$ cat src/rtl/mmio_responder_pkg.sv
// rtl/mmio_responder_pkg.sv - MMIO register offsets, store/load size encodings and load extension helper
package mmio_responder_pkg;

   // Register offsets within the 256-byte window (word aligned)
   localparam logic [7:0] MMIO_STATUS = 8'h00;
   localparam logic [7:0] MMIO_RXDATA = 8'h04;
   localparam logic [7:0] MMIO_TXDATA = 8'h08;
   localparam logic [7:0] MMIO_CYCLE  = 8'h10;
   localparam logic [7:0] MMIO_INSTR  = 8'h14;
   localparam logic [7:0] MMIO_CNTCLR = 8'h18;
   localparam logic [7:0] MMIO_TXDROP = 8'h1C;

   // Store sizes as issued by the pipeline controller
   localparam logic [1:0] ST_SIZE_B = 2'd0;
   localparam logic [1:0] ST_SIZE_H = 2'd1;
   localparam logic [1:0] ST_SIZE_W = 2'd2;

   // Load function codes (funct3 of the load instruction)
   typedef enum logic [2:0] {
      FNC_LB  = 3'b000,
      FNC_LH  = 3'b001,
      FNC_LW  = 3'b010,
      FNC_LBU = 3'b100,
      FNC_LHU = 3'b101
   } ld_fnc_e;

   // Select the addressed byte/half of a register word and extend it; unknown codes act as LW
   function automatic logic [31:0] load_extend(input logic [31:0] word,
                                               input logic [1:0]  boff,
                                               input logic [2:0]  fnc);
      logic [7:0]  b;
      logic [15:0] h;
      b = 8'(word >> {boff, 3'b000});
      h = boff[1] ? word[31:16] : word[15:0];
      case (fnc)
         FNC_LB:  return {{24{b[7]}}, b};
         FNC_LH:  return {{16{h[15]}}, h};
         FNC_LBU: return {24'd0, b};
         FNC_LHU: return {16'd0, h};
         default: return word;
      endcase
   endfunction

endpackage

$ cat src/rtl/mmio_responder_tx_fifo.sv
// rtl/mmio_responder_tx_fifo.sv - TX byte FIFO toward the UART (module mmio_tx_fifo)
module mmio_tx_fifo #(
   parameter int TX_DEPTH = 4,
   parameter int TX_AW    = 2
) (
   input  logic       clk,
   input  logic       reset_n,
   input  logic       push,
   input  logic [7:0] push_data,
   input  logic       pop,
   output logic       full,
   output logic       empty,
   output logic [7:0] head_data
);
   localparam int CW = TX_AW + 1;

   logic [7:0]       mem_q [TX_DEPTH];
   logic [7:0]       mem_d [TX_DEPTH];
   logic [TX_AW-1:0] wr_ptr_q, wr_ptr_d, rd_ptr_q, rd_ptr_d;
   logic [TX_AW:0]   count_q, count_d;
   logic             do_push, do_pop;

   // Depth is a power of two, so the count reaches TX_DEPTH exactly when its top bit sets
   assign empty     = (count_q == '0);
   assign full      = count_q[TX_AW];
   assign do_pop    = pop && !empty;
   // A full FIFO still takes a push when the head leaves in the same cycle
   assign do_push   = push && (!full || do_pop);
   assign head_data = empty ? 8'h00 : mem_q[rd_ptr_q];

   // Next-state for storage, pointers and occupancy
   always_comb begin
      mem_d    = mem_q;
      wr_ptr_d = wr_ptr_q;
      rd_ptr_d = rd_ptr_q;
      count_d  = count_q;
      if (do_push) begin
         mem_d[wr_ptr_q] = push_data;
         wr_ptr_d        = wr_ptr_q + TX_AW'(1);
      end
      if (do_pop) begin
         rd_ptr_d = rd_ptr_q + TX_AW'(1);
      end
      case ({do_push, do_pop})
         2'b10:   count_d = count_q + CW'(1);
         2'b01:   count_d = count_q - CW'(1);
         default: count_d = count_q;
      endcase
   end

   // State registers; reset discards all queued bytes
   always_ff @(posedge clk or negedge reset_n) begin
      if (!reset_n) begin
         for (int i = 0; i < TX_DEPTH; i++) mem_q[i] <= 8'h00;
         wr_ptr_q <= '0;
         rd_ptr_q <= '0;
         count_q  <= '0;
      end else begin
         mem_q    <= mem_d;
         wr_ptr_q <= wr_ptr_d;
         rd_ptr_q <= rd_ptr_d;
         count_q  <= count_d;
      end
   end

endmodule

$ cat src/rtl/mmio_responder.sv
// rtl/mmio_responder.sv - MMIO window responder: registers, TX FIFO, RX handoff, counters (option MMIO_TX_DROP_CNT_EN)
module mmio_responder
   import mmio_responder_pkg::*;
#(
   parameter logic [31:0] MMIO_BASE = 32'h8000_0000,
   parameter int          TX_DEPTH  = 4,
   parameter int          TX_AW     = 2
) (
   input  logic        clk,
   input  logic        reset_n,
   input  logic        req_valid,
   input  logic        req_we,
   input  logic [31:0] req_addr,
   input  logic [31:0] req_wdata,
   input  logic [1:0]  req_st_size,
   input  logic [2:0]  req_ld_size,
   input  logic        inst_retired,
   output logic        rsp_valid,
   output logic        rsp_hit,
   output logic [31:0] rsp_rdata,
   output logic        tx_valid,
   output logic [7:0]  tx_data,
   input  logic        tx_ready,
   input  logic        rx_valid,
   input  logic [7:0]  rx_data,
   output logic        rx_ready
);
   logic        acc_hit, ld_hit, st_hit;
   logic [7:0]  reg_off;
   logic        tx_push, tx_pop, cnt_clr;
   logic        fifo_full, fifo_empty;
   logic [7:0]  fifo_head;
   logic [31:0] rd_word;
   logic        rsp_valid_q, rsp_valid_d;
   logic [31:0] rsp_rdata_q, rsp_rdata_d;
   logic        rx_ready_q, rx_ready_d;
   logic [31:0] cycle_q, cycle_d, instr_q, instr_d;
   logic        unused_inputs;

   // Store size never matters here: TXDATA takes the low byte, CNTCLR any access
   assign unused_inputs = ^{req_wdata[31:8], req_st_size};

   // Registers are decoded per word; addr[1:0] only picks the byte/half lane
   assign acc_hit = req_valid && (req_addr[31:8] == MMIO_BASE[31:8]);
   assign ld_hit  = acc_hit && !req_we;
   assign st_hit  = acc_hit && req_we;
   assign reg_off = {req_addr[7:2], 2'b00};
   assign tx_push = st_hit && (reg_off == MMIO_TXDATA);
   assign cnt_clr = st_hit && (reg_off == MMIO_CNTCLR);
   assign tx_pop  = !fifo_empty && tx_ready;

   mmio_tx_fifo #(
      .TX_DEPTH (TX_DEPTH),
      .TX_AW    (TX_AW)
   ) u_tx_fifo (
      .clk       (clk),
      .reset_n   (reset_n),
      .push      (tx_push),
      .push_data (req_wdata[7:0]),
      .pop       (tx_pop),
      .full      (fifo_full),
      .empty     (fifo_empty),
      .head_data (fifo_head)
   );

   assign tx_valid  = !fifo_empty;
   assign tx_data   = fifo_head;
   assign rsp_valid = rsp_valid_q;
   assign rsp_hit   = rsp_valid_q;
   assign rsp_rdata = rsp_rdata_q;
   assign rx_ready  = rx_ready_q;

`ifdef MMIO_TX_DROP_CNT_EN
   logic [31:0] drop_q, drop_d;

   // Count pushes lost to a full FIFO, saturating; cleared with the other counters
   always_comb begin
      drop_d = drop_q;
      if (cnt_clr) begin
         drop_d = '0;
      end else if (tx_push && fifo_full && !tx_pop && (drop_q != 32'hFFFF_FFFF)) begin
         drop_d = drop_q + 32'd1;
      end
   end

   // Drop counter register
   always_ff @(posedge clk or negedge reset_n) begin
      if (!reset_n) drop_q <= '0;
      else          drop_q <= drop_d;
   end
`endif

   // Read mux: value of the addressed register as seen at the load edge
   always_comb begin
      rd_word = '0;
      case (reg_off)
         MMIO_STATUS: rd_word = {30'd0, rx_valid, !fifo_full};
         MMIO_RXDATA: rd_word = rx_valid ? {24'd0, rx_data} : 32'd0;
         MMIO_CYCLE:  rd_word = cycle_q;
         MMIO_INSTR:  rd_word = instr_q;
`ifdef MMIO_TX_DROP_CNT_EN
         MMIO_TXDROP: rd_word = drop_q;
`endif
         default:     rd_word = '0;
      endcase
   end

   // Response, RX pop pulse and counter next-state; a clear beats the increment
   always_comb begin
      rsp_valid_d = ld_hit;
      rsp_rdata_d = ld_hit ? load_extend(rd_word, req_addr[1:0], req_ld_size) : 32'd0;
      rx_ready_d  = ld_hit && (reg_off == MMIO_RXDATA) && rx_valid;
      cycle_d     = cnt_clr ? 32'd0 : cycle_q + 32'd1;
      instr_d     = cnt_clr ? 32'd0 : instr_q + {31'd0, inst_retired};
   end

   // Response and counter registers; reset drops any in-flight response
   always_ff @(posedge clk or negedge reset_n) begin
      if (!reset_n) begin
         rsp_valid_q <= 1'b0;
         rsp_rdata_q <= '0;
         rx_ready_q  <= 1'b0;
         cycle_q     <= '0;
         instr_q     <= '0;
      end else begin
         rsp_valid_q <= rsp_valid_d;
         rsp_rdata_q <= rsp_rdata_d;
         rx_ready_q  <= rx_ready_d;
         cycle_q     <= cycle_d;
         instr_q     <= instr_d;
      end
   end

endmodule

$ cat config.mk
export PLATFORM = asap7
export DESIGN_NAME = mmio_responder
export DESIGN_NICKNAME = d
export VERILOG_FILES = /design/src/rtl/mmio_responder_pkg.sv /design/src/rtl/mmio_responder_tx_fifo.sv /design/src/rtl/mmio_responder.sv
export SDC_FILE = /design/constraint.sdc
export NUM_CORES = 1
export LEC_CHECK = 0
export ABC_AREA = 1
export BUFFER_PORTS_ARGS = -buffer_cell BUFx4_ASAP7_75t_R
export CORE_MARGIN = 1
export CORE_UTILIZATION = 55
export CORNER = WC
export DETAILED_ROUTE_END_ITERATION = 12
export PLACE_DENSITY_LB_ADDON = 0.05
export SETUP_SLACK_MARGIN = 50.0
export SYNTH_ARGS = -nofsm -noshare
export SYNTH_HDL_FRONTEND = slang
export SYNTH_HIERARCHICAL = 1
export SYNTH_MINIMUM_KEEP_SIZE = 0
export SYNTH_SLANG_ARGS = --single-unit
export TNS_END_PERCENT = 5
$ cat constraint.sdc
# times in ps, capacitances in fF
create_clock -name clk -period 970 [get_ports clk]
set_input_delay 194 -clock clk [delete_from_list [all_inputs] [get_ports clk]]
set_output_delay 194 -clock clk [all_outputs]
set_load 0.5 [all_outputs]
==> results of run 1 <==
==> through the flow <==
stage | hold WS [ps] | power [uW] | instance area, um^2 | utilization, %
finish | 80.58 | 332.2 | 152.6 | 65.82
global route | 82.79 | 343.2 | 152.6 | 65.82
CTS | 81.33 | 333.4 | 152.6 | 65.82
detailed placement | 81.52 | 205.3 | 146.9 | 63.36
global placement | 80.24 | 204.7 | 146.9 | 63.36
floorplan | 77.72 | 177.4 | 136.5 | -
==> cells by family after synthesis <==
kind of cell / count (synthesis) / synth area share, %
AND/OR/NAND/NOR: 374 / 28.26
AO/OA/AOI/OAI: 241 / 21.25
buffers and inverters: 220 / 8.951
flip-flops: 137 / 39.75
XOR/XNOR: 14 / 1.719
other: 2 / 0.06696
==> layout make-up <==
type | instances | share of cell area, %
Clock buffer | 19 | 2.436
Clock inverter | 13 | 1.299
Inverter | 181 | 5.245
Multi-Input combinational cell | 629 | 43.85
Sequential cell | 137 | 34.03
Tap cell | 112 | 2.140
Tie cell | 137 | 3.926
Timing Repair Buffer | 107 | 7.079
==> report_power, final <==
| part | internal [uW] | switching, uW | leakage, uW |
|---|---|---|---|
| Clock | 69.2 | 60.3 | 0.0993 |
| Combinational | 44.3 | 47.1 | 1.21 |
| Sequential | 100 | 9.43 | 0.323 |
==> Yosys cell counts <==
master	number	area [um^2]
NAND2x1_ASAP7_75t_R	101	8.835
AO221x1_ASAP7_75t_R	4	0.5832
OR2x2_ASAP7_75t_R	4	0.3499
AOI211x1_ASAP7_75t_R	6	1.050
BUFx4_ASAP7_75t_R	1	0.1021
BUFx6f_ASAP7_75t_R	4	0.5832
NOR3x1_ASAP7_75t_R	11	1.764
AND3x1_ASAP7_75t_R	68	5.949
DFFASRHQNx1_ASAP7_75t_R	137	51.93
XOR2x2_ASAP7_75t_R	14	2.245
AND3x2_ASAP7_75t_R	3	0.3062
AND4x1_ASAP7_75t_R	21	2.143
OA21x2_ASAP7_75t_R	8	0.8165
BUFx12f_ASAP7_75t_R	2	0.5249
BUFx4f_ASAP7_75t_R	1	0.1166
NOR3x2_ASAP7_75t_R	1	0.2916
AOI21x1_ASAP7_75t_R	58	6.765
OR3x1_ASAP7_75t_R	9	0.7873
OAI21x1_ASAP7_75t_R	90	10.50
AO31x2_ASAP7_75t_R	2	0.4666
INVx2_ASAP7_75t_R	4	0.2333
AOI22x1_ASAP7_75t_R	10	1.458
NAND3x1_ASAP7_75t_R	22	3.528
BUFx2_ASAP7_75t_R	24	1.750
AO21x1_ASAP7_75t_R	49	4.287
BUFx3_ASAP7_75t_R	7	0.6124
NAND3x2_ASAP7_75t_R	1	0.2916
AO32x1_ASAP7_75t_R	7	0.8165
OR5x1_ASAP7_75t_R	2	0.2333
INVx1_ASAP7_75t_R	176	7.698
OR4x1_ASAP7_75t_R	7	0.7144
NOR2x1_ASAP7_75t_R	71	6.211
NOR2x2_ASAP7_75t_R	8	1.166
INVx3_ASAP7_75t_R	1	0.07290
NAND2x2_ASAP7_75t_R	7	1.021
TIEHIx1_ASAP7_75t_R	2	0.08748
OAI22x1_ASAP7_75t_R	7	1.021
AND2x2_ASAP7_75t_R	38	3.324
==> worst max path at each step <==
stage	start	endpoint	slack [ps]
floorplan	req_addr[31]	u_tx_fifo/mem_q[29]	327
global placement	req_addr[21]	u_tx_fifo/mem_q[28]	189
detailed placement	req_addr[21]	u_tx_fifo/mem_q[28]	182
CTS	u_tx_fifo/rd_ptr_q[1]	tx_data[7]	184
global route	u_tx_fifo/rd_ptr_q[1]	tx_data[7]	161
finish	u_tx_fifo/rd_ptr_q[1]	tx_data[7]	177
==> critical path, delay by kind of cell (launching register included) <==
family	cells	cell delay, ps
compound gates	3	120
flops	1	169
buf+inv	2	175
==> layer usage <==
| layer | vias to the layer above | GRT usage, % |
|---|---|---|
| M1 | 3523 | - |
| M2 | 5102 | 25.99 |
| M3 | 547 | 21.63 |
| M4 | 74 | 2.598 |
| M5 | 2 | 2.460 |
| M6 | 0 | 0 |
| M7 | - | 0 |
==> state kept, by name, indices dropped and copies added (netlist names) <==
signal	count
u_tx_fifo/rd_ptr_q	2
rx_ready	1
u_tx_fifo/wr_ptr_q	2
u_tx_fifo/mem_q	32
rsp_rdata	32
rsp_hit	1
cycle_q	32
u_tx_fifo/count_q	3
instr_q	32
==> flow_summary.ini, run 1 <==
[global_routing]
grt_pass1_wl_um = 4199
grt_pass1_vias = 8448
globalRouteOverflowTotal = 0
grt_usage_pct = 10.75
grt_start_max_net_pins = 83

[worst_setup_path]
path_cells = INVx1, AO21x1, AO21x1, AOI21x1, BUFx4
timing.rr.start = u_tx_fifo/count_q[0]
setup.worst_path.start_class = flop
worst-r2r-cell-count = 8
timing.critical_path.mode_cell = AO21x1_ASAP7_75t_R
worst-path-max-fanout = 17
worst_setup_path_end_kind = output port
worstPathArrival_ps = 599
critical-path-slowest-cell = DFFASRHQNx1_ASAP7_75t_R
timing.rr.end = u_tx_fifo/mem_q[28]
r2r_slack_ps = 314
timing.setup.critical_path_class = reg -> out
critPathMaxStageDelay_ps = 169
critical_path_rt_ps = 776

[placement]
dpl.cell_count = 1303
detailed_placer_s_ending_hpwl_um = 2029
gp_congestion = 0.5619
io_buffers = 101
pre_cts_slack_ps = 181.7

[final_layout]
area_growth_syn_to_layout_pct = 16.83
multi_input_area_um2 = 66.92
mostFrequentLayoutCell = INVx1_ASAP7_75t_R
drive_gt1_share_pct = 18.81
fin_cells = 1335
antenna_cells_inserted = 0
fill_cells = 1293
layout.nets = 1294
ff_latch_area_um2 = 51.93
final_cell_mix = 176 x INVx1_ASAP7_75t_R, 137 x DFFASRHQNx1_ASAP7_75t_R, 137 x TIEHIx1_ASAP7_75t_R, 101 x NAND2x1_ASAP7_75t_R, 101 x BUFx4_ASAP7_75t_R

[worst_hold_path]
hold_wc_startpoint = u_tx_fifo/mem_q[20]
min_path_type = reg -> reg
whs_endpoint = u_tx_fifo/mem_q[20]
min_path_cells = 1

[run_status]
status = finished, final reports clean

[detailed_routing]
m4_wirelength_um = 264
wl_per_instance_um = 1.972
detailroute.via_count = 9248
detail_route.wirelength_um = 2632
avgViaCountPerCell = 6.927
first_pass_iters = 4
detailroute.wirelength.m3_um = 1307
drt_iter0_markers = 150
postRouteAntennaNets = 0
drc = 0
route.layer.m2.wl_um = 990

[floorplan]
effective_utilization_at_floorplan_pct = 56.34
placeable_core_region_um2 = 231.9
die_height_um = 17.41
die_w_um = 17.41
die_area_um2 = 303.1
row_count = 56
floorplan.io_pins = 128

[synthesis]
synth.yosys.warnings = 33
synthesis.area_per_instance_um2 = 0.1322
synthesis.area_um2 = 130.6
synth_cell_types = 38
synthCells = 988
ys_seq_elements = 137
synth.yosys.seq_area_share_pct = 39.75

[clock_tree]
cts_tree = built
h-tree-depth = 4
clock_sink_count = 137
clk_transition_reported_paths_ps = 24
worst_skew_pair.late_latency_ps = 128
cts.repair_timing.setup_buffer_count = 0
ctsRootBufferMaster = BUFx4_ASAP7_75t_R
postCtsResizedCells = 0
cts_hold_buffers = 0
cts.path.max_buffers = 2
tritoncts.num_buffers = 17

[power_and_ir_drop]
vdd_drop_max_v = 0.001071
p_leak_uw = 1.628
power.density_nw_per_um2 = 2177

[sta]
slew_headroom_pct = 6.138
max_freq_ghz = 1.262
transition_time_at_the_pin_with_the_least_slew_margin_ps = 300.4
final.period_utilization_pct = 81.72
timing.final.setup_violations = 0
grt_setup_unrepaired = no
finalWorstPathRequiredPeriod_ps = 792.6
hold_viol = 0
drv_slew = 0
final.setup.tns_ps = 0
post-route-worst-setup-slack_ps = 177.4
clock_skew_ps = 11.46

[run]
drv_cap = 0
No activity file was read; power rests on OpenSTA's default activity.
==> inputs of run 2 (changes only) <==
--- a/config.mk
+++ b/config.mk
@@ -8,7 +8,7 @@
 export ABC_AREA = 1
 export BUFFER_PORTS_ARGS = -buffer_cell BUFx4_ASAP7_75t_R
 export CORE_MARGIN = 1
-export CORE_UTILIZATION = 55
+export CORE_UTILIZATION = 54
 export CORNER = WC
 export DETAILED_ROUTE_END_ITERATION = 12
 export PLACE_DENSITY_LB_ADDON = 0.05
==> constraint.sdc (replaced) <==
# times in ps, capacitances in fF
create_clock -name clk -period 720 [get_ports clk]
set_input_delay 144 -clock clk [delete_from_list [all_inputs] [get_ports clk]]
set_output_delay 144 -clock clk [all_outputs]
set_load 0.5 [all_outputs]
==> run 2 against run 1 <==
Setup slack worse by 92 ps. Sequential share of layout area hardly changed. Combinational power is 41% higher.
==> flow_summary.ini, run 2 (same netlist as run 1, synthesis figures left out) <==
[detailed_routing]
wl_per_instance_um = 1.952
detailroute.via_count = 9193
postRouteAntennaNets = 0
drt_iter0_markers = 191
first_pass_iters = 3
avgViaCountPerCell = 6.845
detail_route.wirelength_um = 2622
drc = 0

[floorplan]
placeable_core_region_um2 = 238.5
effective_utilization_at_floorplan_pct = 54.77
row_count = 57
die_height_um = 17.55
die_area_um2 = 308.1
die_w_um = 17.55
floorplan.io_pins = 128

[final_layout]
antenna_cells_inserted = 0
mostFrequentLayoutCell = INVx1_ASAP7_75t_R
ff_latch_area_um2 = 51.93
drive_gt1_share_pct = 19.28
area_growth_syn_to_layout_pct = 16.99
multi_input_area_um2 = 66.92
final_cell_mix = 175 x INVx1_ASAP7_75t_R, 137 x DFFASRHQNx1_ASAP7_75t_R, 137 x TIEHIx1_ASAP7_75t_R, 101 x NAND2x1_ASAP7_75t_R, 101 x BUFx4_ASAP7_75t_R
fill_cells = 1422
layout.nets = 1300
final_util_pct = 64.07

[worst_setup_path]
worst_setup_path_end_kind = output port
timing.critical_path.mode_cell = AO21x1_ASAP7_75t_R
worst-path-stages = 6
setup.worst_path.start_class = flop
critical-path-slowest-cell = DFFASRHQNx1_ASAP7_75t_R
critical_path_rt_ps = 576
path_cells = BUFx2, INVx2, AO21x1, AO21x1, AOI21x1, BUFx4
timing.setup.critical_path_class = reg -> out
worstPathArrival_ps = 491
worst-path-max-fanout = 17
critPathMaxStageDelay_ps = 80
worst-r2r-cell-count = 9
timing.rr.start = u_tx_fifo/count_q[0]
worst_setup_path_startpoint = u_tx_fifo/rd_ptr_q[1]
cp_num_buf_inv = 3
critical_path.top_delay_family = buffers and inverters

[clock_tree]
worst_skew_pair.late_latency_ps = 126
clk_transition_reported_paths_ps = 24
tritoncts.num_buffers = 17
cts_tree = built
ctsRootBufferMaster = BUFx4_ASAP7_75t_R
clock_sink_count = 137
h-tree-depth = 4
cts.path.max_buffers = 2

[run_status]
status = finished, final reports clean

[global_routing]
grt_pass1_wl_um = 4215
grt_pass1_vias = 8486
grt_usage_pct = 10.70
globalRouteOverflowTotal = 0
grt_start_max_net_pins = 66

[power_and_ir_drop]
vdd_drop_max_v = 0.001345
design_internal_power_uw = 292.9
power.switching_uw = 152.6
power.share.clock_pct = 38.8
p_leak_uw = 1.643
combinationalPowerShare_pct = 29.4
power.density_nw_per_um2 = 2926
p_sw_share_pct = 34.13
fraction_of_power_consumed_by_sequential_logic_pct = 31.9

[sta]
max_freq_ghz = 1.575
slew_headroom_pct = 21.56
final.period_utilization_pct = 88.20
grt_setup_unrepaired = no
fin_worst_hold_slack_ps = 46.48
drv_slew = 0
finalWorstPathRequiredPeriod_ps = 635.0
clock_skew_ps = 9.434
timing.final.setup_violations = 0
final.setup.tns_ps = 0
transition_time_at_the_pin_with_the_least_slew_margin_ps = 251.0
hold_viol = 0

[placement]
gp_congestion = 0.5505
io_buffers = 101
detailed_placer_s_ending_hpwl_um = 2044

[worst_hold_path]
min_path_type = in -> async

[run]
drv_cap = 0
run 2: cell count changes in the layout (fill, tap and decap cells not counted), sizes merged:
| cell | before | now |
|---|---|---|
| CKINVDC | 3 | 1 |
| BUF | 126 | 134 |
run 2: metrics by stage:
stage                     std cells  total power (uW)  setup slack, ps  instance area (um^2)
after floorplan                1123             238.5            127.2                 136.5
after global placement         1311             276.3            63.98                 147.5
after detailed placement       1311             277.5            61.22                 147.5
after CTS                      1343             450.0            81.82                 152.8
after global routing           1343             464.0            59.43                 152.8
final                          1343             447.1            84.95                 152.8
run 2: power by group through the flow:
| stage | Sequential (uW) | Combinational [uW] | Clock (uW) |
|---|---|---|---|
| 3_5_place_dp | 145 | 132 | 0 |
| 4_1_cts | 142 | 132 | 175 |
| 6_report | 142 | 131 | 173 |
| 5_1_grt | 143 | 139 | 182 |
| 2_1_floorplan | 144 | 94.1 | 0 |
| 3_3_place_gp | 145 | 131 | 0 |
run 2: final timing paths:
| kind | to | slack, ps |
|---|---|---|
| min reg2reg | u_tx_fifo/mem_q[24] | 81 |
| min | rsp_rdata[0] | 46 |
| max | tx_data[2] | 85 |
| min in group clk | u_tx_fifo/mem_q[21] | 65 |
| max in group asynchronous | cycle_q[27] | 480 |
| max reg2reg | u_tx_fifo/mem_q[23] | 128 |
run 2: timing repair:
item | 4_1_cts | 5_1_grt
resized for setup | 1 | 0
hold endpoints to repair | 0 | 0
hold buffers | 0 | 0
setup buffers | 0 | 0
setup endpoints to repair | 8 | 0
run 2: metal layers:
layer,track usage [%],vias up,wire length (um)
M7,0,-,0
M6,0,0,0
M5,2.603,0,70
M4,2.386,73,225
M3,21.14,490,1303
M2,26.38,5095,1022
M1,-,3535,-
run 2: layout make-up:
type                            instances  share of cell area [%]
Sequential cell                       137                   33.98
Inverter                              181                   5.247
Clock buffer                           21                   2.633
Tap cell                              114                   2.175
Multi-Input combinational cell        629                   43.79
Clock inverter                         11                  0.8205
Tie cell                              137                   3.921
Timing Repair Buffer                  113                   7.432
==> inputs of run 3 (changes only) <==
--- a/config.mk
+++ b/config.mk
@@ -12,6 +12,7 @@
 export CORNER = WC
 export DETAILED_ROUTE_END_ITERATION = 12
 export PLACE_DENSITY_LB_ADDON = 0.05
+export REMOVE_ABC_BUFFERS = 1
 export SETUP_SLACK_MARGIN = 50.0
 export SYNTH_ARGS = -nofsm -noshare
 export SYNTH_HDL_FRONTEND = slang
==> run 3 against run 2 <==
Via count decreased by 0.49%. Count of clock-buffer cells in the layout decreased by 3. Critical path depth down 1. First-iteration DRC count is 19% lower. Sequential share of layout area decreased by 0.27 points. Design area rose by 0.80%. Sequential power barely moved. Fmax up 4.8%. Largest power group unchanged.
==> flow_summary.ini, run 3 (same netlist as run 1, synthesis figures left out) <==
[final_layout]
drive_gt1_share_pct = 19.40
final_util_pct = 64.59
multi_input_area_um2 = 66.92
mostFrequentLayoutCell = INVx1_ASAP7_75t_R
fill_cells = 1341
fin_cells = 1346
ff_latch_area_um2 = 51.93
area_growth_syn_to_layout_pct = 17.92
final_cell_mix = 176 x INVx1_ASAP7_75t_R, 137 x DFFASRHQNx1_ASAP7_75t_R, 137 x TIEHIx1_ASAP7_75t_R, 101 x NAND2x1_ASAP7_75t_R, 101 x BUFx4_ASAP7_75t_R
layout.nets = 1303
antenna_cells_inserted = 0

[detailed_routing]
wl_per_instance_um = 1.916
detail_route.wirelength_um = 2579
detailroute.via_count = 9148
drt_iter0_markers = 154
postRouteAntennaNets = 0
avgViaCountPerCell = 6.796
drc = 0
first_pass_iters = 3

[placement]
detailed_placer_s_ending_hpwl_um = 2025
dpl.cell_count = 1314
pre_cts_slack_ps = 65.74
gp_congestion = 0.5632
io_buffers = 101

[global_routing]
grt_start_max_net_pins = 68
grt_pass1_wl_um = 4121
grt_pass1_vias = 8367
globalRouteOverflowTotal = 0
grt_usage_pct = 10.41

[clock_tree]
cts_tree = built
cts_hold_buffers = 0
tritoncts.num_buffers = 17
worst_skew_pair.late_latency_ps = 125
cts.repair_timing.setup_buffer_count = 0
clock_sink_count = 137
ctsRootBufferMaster = BUFx4_ASAP7_75t_R
h-tree-depth = 4
postCtsResizedCells = 0
cts.path.max_buffers = 2
clk_transition_reported_paths_ps = 25

[power_and_ir_drop]
power.switching_uw = 159.9
p_sw_share_pct = 35.63
fraction_of_power_consumed_by_sequential_logic_pct = 31.8
vdd_drop_max_v = 0.002710
p_leak_uw = 1.647
combinationalPowerShare_pct = 29.2
power.density_nw_per_um2 = 2913
power.share.clock_pct = 39.0
design_internal_power_uw = 287.2

[worst_hold_path]
min_path_type = in -> async

[run]
drv_cap = 0

[worst_setup_path]
r2r_slack_ps = 135
worst-path-max-fanout = 17
critical_path_rt_ps = 576
worstPathArrival_ps = 462
timing.setup.critical_path_class = reg -> out
timing.rr.start = u_tx_fifo/count_q[0]
setup.worst_path.start_class = flop
worst_setup_path_end_kind = output port
worst_setup_path_startpoint = u_tx_fifo/rd_ptr_q[1]

[sta]
timing.final.setup_violations = 0
post-route-worst-setup-slack_ps = 114.0
max_freq_ghz = 1.650
final.period_utilization_pct = 84.17
clock_skew_ps = 8.733
drv_slew = 0
fin_worst_hold_slack_ps = 50.62
finalWorstPathRequiredPeriod_ps = 606.0
transition_time_at_the_pin_with_the_least_slew_margin_ps = 244.3
slew_headroom_pct = 23.66
grt_setup_unrepaired = no
hold_viol = 0
final.setup.tns_ps = 0

[floorplan]
die_w_um = 17.55
die_height_um = 17.55
effective_utilization_at_floorplan_pct = 54.77
row_count = 57
die_area_um2 = 308.1
floorplan.io_pins = 128
placeable_core_region_um2 = 238.5

[run_status]
status = finished, final reports clean
-- run 3: final timing paths --
kind / to / cells past startpoint
worst max register to register: u_tx_fifo/mem_q[4] / 9
max in group asynchronous: instr_q[2] / 2
min in group clk: u_tx_fifo/mem_q[27] / 3
worst min-delay path: cycle_q[2] / 1
worst max-delay path: tx_data[2] / 5
worst min register to register: u_tx_fifo/mem_q[12] / 1
-- run 3: metrics by stage --
step	power (uW)	area, um^2
6_report	448.8	154.1
5_1_grt	465.7	154.1
4_1_cts	451.3	154.1
3_5_place_dp	277.2	147.7
3_3_place_gp	276.4	147.7
2_1_floorplan	233.0	132.9
-- run 3: layout make-up --
cell class | count | share of cell area, %
tap | 114 | 2.158
clock inverter | 14 | 1.798
inverter | 181 | 5.196
tie | 137 | 3.890
clock buffer | 18 | 2.319
sequential | 137 | 33.71
timing repair buffer | 116 | 7.486
multi-input combinational | 629 | 43.44
-- run 3: worst max-delay path, cell delays in order (launching register included) --
cell,delay [ps]
DFFASRHQNx1_ASAP7_75t_R,95
INVx1_ASAP7_75t_R,98
AO21x1_ASAP7_75t_R,50
AO21x1_ASAP7_75t_R,26
AOI21x1_ASAP7_75t_R,16
BUFx4_ASAP7_75t_R,46
-- run 3: per-layer routing --
metal / wire length (um) / global-route usage [%] / vias to the layer above
M1: - / - / 3541
M2: 999 / 24.89 / 5067
M3: 1309 / 21.41 / 472
M4: 210 / 2.284 / 68
M5: 59 / 2.310 / 0
M6: 0 / 0 / 0
M7: 0 / 0 / -
-- run 3: power groups by stage --
stage / registers (uW) / logic [uW] / clock network [uW]
6_report: 143 / 131 / 175
5_1_grt: 143 / 139 / 184
3_5_place_dp: 146 / 132 / 0
2_1_floorplan: 149 / 84.4 / 0
4_1_cts: 143 / 132 / 177
3_3_place_gp: 146 / 131 / 0
